File: src/rtl/dcf77_decoder.sv
// dcf77_decoder: DCF77 pulse-width decoder that assembles the minute frame and publishes BCD date/time.
// Define DCF77_RANGE_CHECK_EN to additionally reject frames whose decoded fields are out of range.
package dcf77_pkg;
  typedef struct packed {
    logic [7:0] year;
    logic [7:0] month;
    logic [7:0] day;
    logic [2:0] day_of_week;
    logic [7:0] hour;
    logic [7:0] minute;
    logic [7:0] second;
  } if_date_time;
endpackage

module dcf77_decoder
  import dcf77_pkg::*;
(
  input  logic        clk,
  input  logic        reset,
  input  logic        clk_en,
  input  logic        rx,
  output logic        dcf77_sync,
  output if_date_time dcf77,
  output logic        valid
);
  localparam if_date_time RST_DT = '{year: 8'h00, month: 8'h01, day: 8'h01, day_of_week: 3'd1,
                                     hour: 8'h00, minute: 8'h00, second: 8'h00};
  logic [1:0]  r_meta;
  logic        r_rx_d;
  logic [7:0]  r_hi;
  logic [7:0]  r_lo;
  logic [5:0]  r_idx;
  logic        r_bad;
  logic [58:0] r_bits;
  logic        w_rx;
  logic        w_rise;
  logic        w_fall;
  logic        w_timeout;
  logic        w_mark;
  logic        w_frame_ok;
  logic        w_range_ok;
  logic        w_accept;
  logic        w_unused;
  if_date_time w_dt;
  assign w_rx       = r_meta[1];
  assign w_rise     = w_rx & ~r_rx_d;
  assign w_fall     = ~w_rx & r_rx_d;
  assign w_timeout  = r_lo == 8'd250;
  assign w_mark     = w_rise && r_lo >= 8'd150;
  assign w_unused   = ^r_bits[19:1];
  assign w_dt = '{year: r_bits[57:50], month: {3'b0, r_bits[49:45]}, day: {2'b0, r_bits[41:36]},
                  day_of_week: r_bits[44:42], hour: {2'b0, r_bits[34:29]},
                  minute: {1'b0, r_bits[27:21]}, second: 8'h00};
  assign w_frame_ok = !(r_bad || w_timeout) && r_idx == 6'd59 && !r_bits[0] && r_bits[20] &&
                      !(^r_bits[28:21]) && !(^r_bits[35:29]) && !(^r_bits[58:36]);
`ifdef DCF77_RANGE_CHECK_EN
  assign w_range_ok = w_dt.minute[3:0] <= 4'd9 && w_dt.minute <= 8'h59 &&
                      w_dt.hour[3:0] <= 4'd9 && w_dt.hour <= 8'h23 &&
                      w_dt.day[3:0] <= 4'd9 && w_dt.day >= 8'h01 && w_dt.day <= 8'h31 &&
                      w_dt.month[3:0] <= 4'd9 && w_dt.month >= 8'h01 && w_dt.month <= 8'h12 &&
                      w_dt.year[3:0] <= 4'd9 && w_dt.year[7:4] <= 4'd9 && w_dt.day_of_week != 3'd0;
`else
  assign w_range_ok = 1'b1;
`endif
  assign w_accept   = w_mark && w_frame_ok && w_range_ok;
  always_ff @(posedge clk) begin
    if (reset) begin
      r_meta     <= '0;
      r_rx_d     <= 1'b0;
      r_hi       <= '0;
      r_lo       <= '0;
      r_idx      <= '0;
      r_bad      <= 1'b0;
      r_bits     <= '0;
      dcf77_sync <= 1'b0;
      valid      <= 1'b0;
      dcf77      <= RST_DT;
    end else begin
      r_meta <= {r_meta[0], rx};
      if (clk_en) begin
        r_rx_d     <= w_rx;
        r_hi       <= w_rise ? 8'd1 : (w_rx && r_hi != 8'hff) ? r_hi + 8'd1 : r_hi;
        r_lo       <= w_rx ? 8'd0 : (r_lo != 8'hff) ? r_lo + 8'd1 : r_lo;
        dcf77_sync <= w_accept;
        // A minute mark takes priority over a timeout landing on the same tick
        if (w_mark) begin
          valid <= w_accept;
          r_idx <= '0;
          r_bad <= 1'b0;
          if (w_accept) dcf77 <= w_dt;
        end else if (w_timeout) begin
          r_bad <= 1'b1;
          r_idx <= '0;
        end else if (w_fall) begin
          if (r_idx < 6'd59) r_bits[r_idx] <= r_hi >= 8'd15;
          if (r_idx != 6'd60) r_idx <= r_idx + 6'd1;
          if (r_hi < 8'd5 || r_hi > 8'd25) r_bad <= 1'b1;
        end
      end
    end
  end
endmodule
File: config.mk
export PLATFORM = asap7
export DESIGN_NAME = dcf77_decoder
export DESIGN_NICKNAME = d
export VERILOG_FILES = /design/src/rtl/dcf77_decoder.sv
export SDC_FILE = /design/constraint.sdc
export NUM_CORES = 1
export LEC_CHECK = 0
export ABC_AREA = 1
export BUFFER_PORTS_ARGS = -buffer_cell BUFx2_ASAP7_75t_R
export CORE_ASPECT_RATIO = 1.2
export CORE_MARGIN = 1.2
export CORE_UTILIZATION = 52
export CORNER = TC
export DETAILED_ROUTE_END_ITERATION = 10
export PLACE_DENSITY = 0.7
export SYNTH_ARGS = -nofsm -noshare
export SYNTH_HDL_FRONTEND = slang
export SYNTH_SLANG_ARGS = --single-unit
File: constraint.sdc
# times in ps, capacitances in fF
create_clock -name clk -period 430 [get_ports clk]
set_clock_uncertainty 10 [all_clocks]
set_input_delay 43 -clock clk [delete_from_list [all_inputs] [get_ports clk]]
set_output_delay 43 -clock clk [all_outputs]
set_load 0.5 [all_outputs]
=== After elaboration in Yosys (flattened, before gate mapping) ===
Index checks and enable logic that the tools add are counted.

* Register bits after elaboration: 122
* Input port bits: 4
* Output and inout port bits: 53
* Word-level logic and storage cells: 83

* Add/subtract/negate cells: 3
* Order comparisons: 7
* Equal/unequal tests: 5
* Mux-type cells: 15
* Bitwise gates (word level): 6
* Reductions and logical operators: 32

{| class="wikitable"
|+ Operators by type and width
! operator !! number
|-
| $bwmux 59 || 1
|-
| $mux 8 || 4
|-
| $mux 6 || 4
|-
| $reduce_xor 23->1 || 1
|-
| $add 8x1->8 const B || 2
|-
| $ne 8x8->1 const B || 2
|-
| $logic_and 1x1->1 || 10
|-
| $reduce_and 3->1 || 3
|-
| $reduce_bool 3->1 || 3
|-
| $eq 8x8->1 const B || 1
|-
| $ge 8x4->1 const B || 1
|-
| $ge 8x8->1 const B || 1
|-
| $gt 8x5->1 const B || 1
|-
| $lt 8x3->1 const B || 1
|-
| $reduce_xor 8->1 || 1
|-
| $lt 6x7->1 const B || 1
|-
| $reduce_xor 7->1 || 1
|-
| $add 6x1->6 const B || 1
|-
| $demux 1 s6 || 1
|-
| $eq 6x6->1 const B || 1
|-
| $ge 6x1->1 const B || 1
|-
| $lt 6x6->1 const B || 1
|-
| $ne 6x6->1 const B || 1
|-
| $reduce_and 2->1 || 3
|-
| 7 further kinds || 21
|}

=== Longest topological paths before layout ===
Gate-level depths: netlist (run 1).

* Depth in word-level cells: 11
* Depth in mapped cells: 12
* Mapped depth without buffers: 10

=== Worst setup path before layout (run 1) ===
OpenSTA, ideal clock, no wires.

* Kind: flip-flop to flip-flop
* Start: reg r_idx[3]
* End: reg dcf77[24] (netlist name)
* Setup time: 20.3 ps
* Arrival time: 286.5 ps
* Required time: 399.7 ps
* Setup slack: 113.2 ps
* Stages on the path, launching flop included: 13
* Path buffers: 2
* Clock period less this slack: 316.8 ps
* Path through: DFFHQNx1 -> INVx2 -> NAND2x2 -> NOR2x1 -> NAND2x2 -> NOR3x1 -> NAND3x1 -> AOI21x1 -> NAND2x2 -> BUFx12f -> BUFx12f -> AOI21x1 -> NAND2x2

* Longest elaborated chain between the ends: 9

{| class="wikitable"
|+ RTL lines
! what !! RTL line !! RTL
|-
| start: declaration || 32 || <nowiki>logic [5:0] r_idx;</nowiki>
|-
| start signal: assignment || 96 || <nowiki>if (r_idx != 6'd60) r_idx <= r_idx + 6'd1;</nowiki>
|-
| $eq 6x6->1 || 54 || <nowiki>assign w_frame_ok = !(r_bad || w_timeout) && r_idx == 6'd59 && !r_bits[0] && r_bits[20] &&</nowiki>
|-
| $logic_and 1x1->1 (4 in a row) || 54 ||
|-
| $logic_and 1x1->1 (2 in a row) || 55 || <nowiki>!(^r_bits[28:21]) && !(^r_bits[35:29]) && !(^r_bits[58:36]);</nowiki>
|-
| $logic_and 1x1->1 || 65 || <nowiki>assign w_accept = w_mark && w_frame_ok && w_range_ok;</nowiki>
|-
| $reduce_and 3->1 (no line) || -- ||
|-
| end signal: assignment || 90 || <nowiki>if (w_accept) dcf77 <= w_dt;</nowiki>
|-
| end: declaration || 23 || <nowiki>output if_date_time dcf77,</nowiki>
|}

No other way between the ends.
A chain may end at the register's enable or synchronous reset.

=== Worst setup path after layout (run 1) ===
* Start: reg r_bits[45]
* End: reg dcf77[37] (netlist name)

* Longest elaborated chain between the ends: 5

{| class="wikitable"
|+ RTL lines
! what !! RTL line !! RTL
|-
| start: declaration || 34 || <nowiki>logic [58:0] r_bits;</nowiki>
|-
| start signal: assignment || 74 || <nowiki>r_bits <= '0;</nowiki>
|-
| start signal: indexed assignment || 95 || <nowiki>if (r_idx < 6'd59) r_bits[r_idx] <= r_hi >= 8'd15;</nowiki>
|-
| $reduce_xor 23->1 || 55 ||
|-
| $logic_not 1->1 || 55 ||
|-
| $logic_and 1x1->1 || 55 ||
|-
| $logic_and 1x1->1 || 65 ||
|-
| $reduce_and 3->1 (no line) || -- ||
|}

No other way between the ends.

==> metrics, run 1 <==
Antenna diodes=0; count of warnings emitted by yosys=1; global-route M3 utilization=17.85%; fin cells=837; flip-flop cell with the highest count after synthesis=DFFHQNx1; most repeated cell in the gate-level netlist after synthesis=INVx1; arrival time worst endpoint=415 ps; grt peak-use layer=M2; Post-Route WL=roughly 1500 um; share of power burned in the clock network=32.1%; Min-Delay Path Class=in2reg; crit path launch type=flip-flop; sequential-to-total area share from yosys stat=35.03%; detailed-route wire length per cell=between 1.5 and 2 um; P_leak=91.09 nW; net count reported at finish=734; register-to-register path setup slack=60 ps; Tcrit/Tclk final=roughly 86%; Post-DP Area=89.26 um^2; die area=232.5 um^2; largest net degree at the start of global routing=68; Die Y=16.47 um; Post-route DRC=0; first-pass GRT wire length=2483 um; Root Buffer Master=BUFx4; clock latency on the worst-skew pair=68 ps; final setup slack of the worst path=59.88 ps; Logic pwr share=5.6%; total standard cell area after synthesis=85.75 um^2; total number of H-tree levels=3; dpl cells=819; Initial DRT Pass Iterations=4; via count=5404; highest achievable clock rate=2.702 GHz; proportion of power drawn by flip-flops and latches=around 62%; TritonCTS Buffers=9; Final Max Slew Viols=0; unrepaired setup endpoints after global routing=no; Max-Slew Margin vs Limit=69.05%; number of port buffers=40; setup tns final=0 ps; clk slew on worst S/H paths=30 ps; maximum resistive drop on vdd=0.001549 V; critical-path cell list=XOR2x1, XOR2x1, XOR2x2, XOR2x1, INVx2, NAND2x2, NAND2x2, BUFx10, AND2x2, NOR2x2; Post-Syn Area per Cell=~0.12 um^2; GR M4 Demand/Resource=1.603%; CTS sink count=103; setup violation total in the final timing report=0; post-CTS setup buffer count=0; die width=14.12 um; Setup Slack @ Placement=around 73 ps; area added between synthesis and finish=6.036%; Critical Path Slowest Stage Cell=DFFHQNx1; fill count=883; hpwl dp=about 1200 um; top cells by instance count after synthesis=INVx1 (115), DFFHQNx1 (103), OA21x2 (60); initial core utilization=between 50% and 60%; Max clock buf depth=2; switching part of the total=24.56%; power spent charging and discharging nets=0.1121 mW; Crit. End Element=flip-flop; GR Layer Usage M2=17.87%; delay of the slowest cell on the worst path=around 68 ps; Core Box Area=160.6 um^2; run status=finished clean; Final min period=370.1 ps; drt initial violations=94; CP Max Fanout=between 60 and 70; cell taking the most area after synthesis=DFFHQNx1; CTS tree=done; library cells used by synthesis=34; grt total ovfl=0; Placement Rows=51; detailed-route vias per instance=6.456; Crit Path Category=reg2reg; Cell Pwr Density=between 5000 and 6000 nW/um^2; cell count of the worst hold path=3; synthesized instance count=~700; critical path required time=about 470 ps; GP Congestion=0.5851; fraction of synthesized cell area taken by the top area cell type=35.03%; share of flip-flops with an asynchronous set or reset=0%; final count of hold timing violations=0; # Max-Cap Violations=0; # IOs=57; Final Cell Area=90.92 um^2; flip-flop and latch count after synthesis=103; cell types with the largest area share after synthesis=DFFHQNx1 (35%), OA21x2 (7.1%), INVx1 (5.9%); cell count of the worst reg-to-reg path=10; share of final-layout standard cells stronger than drive strength 1=36.19%; All-Layer GR Usage=approximately 8.3%; most frequent cell on the critical path=XOR2x1; Tightest Pin Transition=~99 ps; vias in the first global route=between 5000 and 6000; internal power=0.3442 mW; remaining antenna violation count=0
==> routing by layer <==
layer / share of wire (%) / routed length (um)
M3: 53 / 795
M2: 38 / 563
M7: 0 / 0
M5: 3.1 / 46
M4: 6.3 / 94
M6: 0 / 0
==> kinds of logic (layout without fill, tap and decap cells) <==
| kind of cell | Yosys count | in the layout | share of synthesized area, % |
|---|---|---|---|
| AOI/OAI and AO/OA | 149 | 149 | 18.55 |
| buffers and inverters | 166 | 190 | 11.15 |
| DFF | 103 | 103 | 35.03 |
| xor gates and xnor gates | 38 | 38 | 7.380 |
| other | 1 | 16 | 0.05101 |
| and+or+nand+nor | 239 | 239 | 27.84 |
==> power by group through the flow <==
stage          sequential (mW)  clock [mW]  combinational, mW
2_1_floorplan            0.297           0             0.0252
3_3_place_gp             0.297           0             0.0251
3_5_place_dp             0.297           0             0.0252
4_1_cts                  0.284       0.149             0.0256
5_1_grt                  0.284       0.157             0.0272
6_report                 0.284       0.146             0.0257
==> state kept, by name, indices dropped and copies added (netlist names) <==
signal and count:
dcf77_sync 1, dcf77 35, r_bits 40, valid 1
r_lo 8, r_meta 2, r_idx 6, r_rx_d 1
r_bad 1, r_hi 8
==> critical path: cells and delay by family (launching register included) <==
family,cells,cell delay (ps)
flip-flops,1,68
AND/OR/NAND/NOR,4,77
buffers and inverters,2,48
XOR/XNOR,4,130
==> path summary, 6_finish.rpt <==
check,startpoint,endpoint
setup / recovery,r_bits[45],dcf77[37]
hold / removal,clk_en,r_hi[7]
setup reg to reg,r_bits[45],dcf77[37]
hold reg to reg,r_meta[0],r_meta[1]
==> cell usage in the layout (no fill, tap or decap), drive strengths merged, types with 4 or more instances in the layout <==
master | Yosys | layout
AND2 | 53 | 53
AND3 | 54 | 54
AO21 | 25 | 25
AOI21 | 17 | 17
BUF | 40 | 62
DFFHQN | 103 | 103
INV | 126 | 128
NAND2 | 36 | 36
NOR2 | 67 | 67
OA21 | 60 | 60
OA211 | 4 | 4
OAI21 | 40 | 40
OR3 | 24 | 24
TIELO | 1 | 16
XOR2 | 36 | 36
==> layout make-up <==
type / instances / area (um^2) / area share [%]
Clock buffer: 14 / 1.327 / 1.459
Tie cell: 16 / 0.6998 / 0.7697
Multi-Input combinational cell: 426 / 46.10 / 50.71
Timing Repair Buffer: 48 / 3.878 / 4.266
Inverter: 126 / 5.715 / 6.286
Sequential cell: 103 / 30.03 / 33.03
Clock inverter: 2 / 0.1895 / 0.2085
Tap cell: 102 / 2.974 / 3.271
==> per-stage QoR <==
| stage | util, % | hold slack, ps | power (mW) |
|---|---|---|---|
| floorplan | - | 38.86 | 0.3217 |
| global placement | 55.57 | 39.91 | 0.3218 |
| detailed placement | 55.57 | 39.94 | 0.3220 |
| CTS | 56.61 | 7.812 | 0.4588 |
| global route | 56.61 | 7.048 | 0.4681 |
| finish | 56.61 | 8.812 | 0.4563 |
==> repair_timing <==
action,CTS,global route
hold buffers,2,0
resized for setup,0,0
endpoints found under the hold margin,1,0
Power figures use the tool's default switching activity.
==> run 2: changes to the inputs <==
- BUFFER_PORTS_ARGS: -buffer_cell BUFx2_ASAP7_75t_R -> -buffer_cell BUFx3_ASAP7_75t_R
==> run 2 against run 1 <==
Net effect: cell area increased by 1.1%; power grew 6.8%; core utilization up 0.64 points; worst setup slack worse by 5.5 ps; non-clock buffer count is 1 higher; cell count did not move; critical path type unchanged; critical endpoint is now dcf77[24]; largest power group unchanged; highest routed layer unchanged.
==> metrics, run 2 (same netlist as run 1, synthesis figures left out) <==
Most flops, register=r_bits; grt total ovfl=0; run status=finished clean; share of final-layout standard cells stronger than drive strength 1=a little over a third; cell count of the worst reg-to-reg path=10; detailed-route vias per instance=6.401; post-CTS resize count=0; GP Congestion=0.5878; maximum resistive drop on vdd=0.001886 V; family with the most delay on the worst path=simple AND/OR/NAND/NOR gates; hpwl dp=about 1200 um; Crit Path Category=reg2reg; arrival time worst endpoint=421 ps; highest achievable clock rate=2.662 GHz; final setup slack of the worst path=54.35 ps; Final min period=375.7 ps; Tightest Pin Transition=102.1 ps; Die Y=16.47 um; critical path required time=475 ps; Max clock buf depth=2; initial core utilization=53.39%; # IOs=57; register-to-register path setup slack=54 ps; Antenna diodes=0; Worst Path Buf+Inv=1; largest registers ranked by flip-flop count=r_bits (40), dcf77 (35); delay of the slowest cell on the worst path=about 84 ps; CTS tree=done; capture point of the worst reg-to-reg path=dcf77[24]; Setup Slack @ Placement=57.06 ps; remaining antenna violation count=0; die width=14.12 um; Cell Pwr Density=about 5300 nW/um^2; Post-route DRC=0; Placement Rows=51; number of port buffers=40; setup tns final=0 ps; vias in the first global route=5097; commonest cells after routing, fill and taps aside=INVx1 (114), DFFHQNx1 (103), OA21x2 (60), AND2x2 (49), AND3x1 (46); P_leak=94.58 nW; Post-Route WL=1471 um; clk slew on worst S/H paths=30 ps; setup violation total in the final timing report=0; unrepaired setup endpoints after global routing=no; Core Box Area=160.6 um^2; Initial DRT Pass Iterations=4; largest net degree at the start of global routing=43; Critical Path Slowest Stage Cell=DFFHQNx1; die area=232.5 um^2; TritonCTS Buffers=9; Root Buffer Master=BUFx4; net count reported at finish=735; drt initial violations=64; commonest non-fill, non-tap cell in the layout=INVx1; area added between synthesis and finish=7.244%; clock latency on the worst-skew pair=roughly 67 ps; end point of the critical path=dcf77[24]; overall power consumption=0.4874 mW; final count of hold timing violations=0; Final Max Slew Viols=0; startpoint of the worst-slack reg-to-reg timing path=r_idx[1]; All-Layer GR Usage=around 8.1%; Min-Delay Path Class=in2reg; WP depth=10; fill count=880; crit path from=r_idx[1]; Tcrit/Tclk final=just under 90%; CP Max Fanout=27; detailed-route wire length per cell=1.757 um; first-pass GRT wire length=2404 um; # Max-Cap Violations=0; via count=5358; Crit. End Element=flip-flop; post-CTS setup buffer count=0; most frequent cell on the critical path=NAND2x2; CTS sink count=103; number of flip-flops in the largest register=40; total number of H-tree levels=3; Max-Slew Margin vs Limit=68.09%; critical-path cell list=NOR2x2, AND2x4, NAND2x2, NOR3x1, NAND3x1, AOI21x1, NAND2x2, BUFx6f, AOI21x1, NAND2x2; crit path launch type=flip-flop
-- run 2: power by group --
part | switching [mW] | total (mW) | internal, mW
clock | 0.0954 | 0.178 | 0.0823
combinational | 0.0179 | 0.0255 | 0.00746
sequential | 0.00147 | 0.284 | 0.283
-- run 2: timing repair --
item | CTS | global route
endpoints found under the setup margin | 0 | 0
endpoints found under the hold margin | 7 | 0
hold buffers | 3 | 0
-- run 2: area by class of cell --
type                    count  area [um^2]  area share [%]
repair buffers             49        4.418           4.804
clock buffers              13        1.793           1.950
clock inverters             2       0.2187          0.2378
inverters                 126        5.715           6.215
tie cells                  16       0.6998          0.7611
well taps                 102        2.974           3.234
flip-flops and latches    103        30.03           32.66
multi-input cells         426        46.10           50.13
-- run 2: worst reg2reg max path, stage by stage, from the launching register on --
cell and delay (ps):
DFFHQNx1 84, NOR2x2 31, AND2x4 32, NAND2x2 18
NOR3x1 22, NAND3x1 19, AOI21x1 18, NAND2x2 43
BUFx6f 46, AOI21x1 30, NAND2x2 14
-- run 2: worst min-delay path by stage --
stage | from | slack, ps | cells after the start | endpoint
finish | clk_en | 5 | 3 | dcf77_sync
global route | clk_en | 1 | 3 | dcf77_sync
CTS | clk_en | 2 | 3 | dcf77_sync
detailed placement | r_meta[0] | 40 | 1 | r_meta[1]
global placement | r_meta[0] | 40 | 1 | r_meta[1]
floorplan | r_meta[0] | 39 | 1 | r_meta[1]
-- run 2: per-layer routing --
| metal | GRT usage (%) | vias to the layer above | wire [um] |
|---|---|---|---|
| M4 | 1.724 | 61 | 81 |
| M3 | 17.15 | 216 | 767 |
| M2 | 17.06 | 2886 | 567 |
| M1 | - | 2195 | - |
| M6 | 0 | 0 | 0 |
| M7 | 0 | - | 0 |
| M5 | 3.128 | 0 | 53 |
-- run 2: per-stage QoR --
stage	instances	instance area, um^2	hold WS (ps)	utilization (%)
finish	837	91.96	4.629	57.25
global route	837	91.96	1.350	57.25
CTS	837	91.96	2.334	57.25
detailed placement	819	89.73	39.73	55.86
global placement	819	89.73	39.58	55.86
floorplan	711	86.40	38.86	-
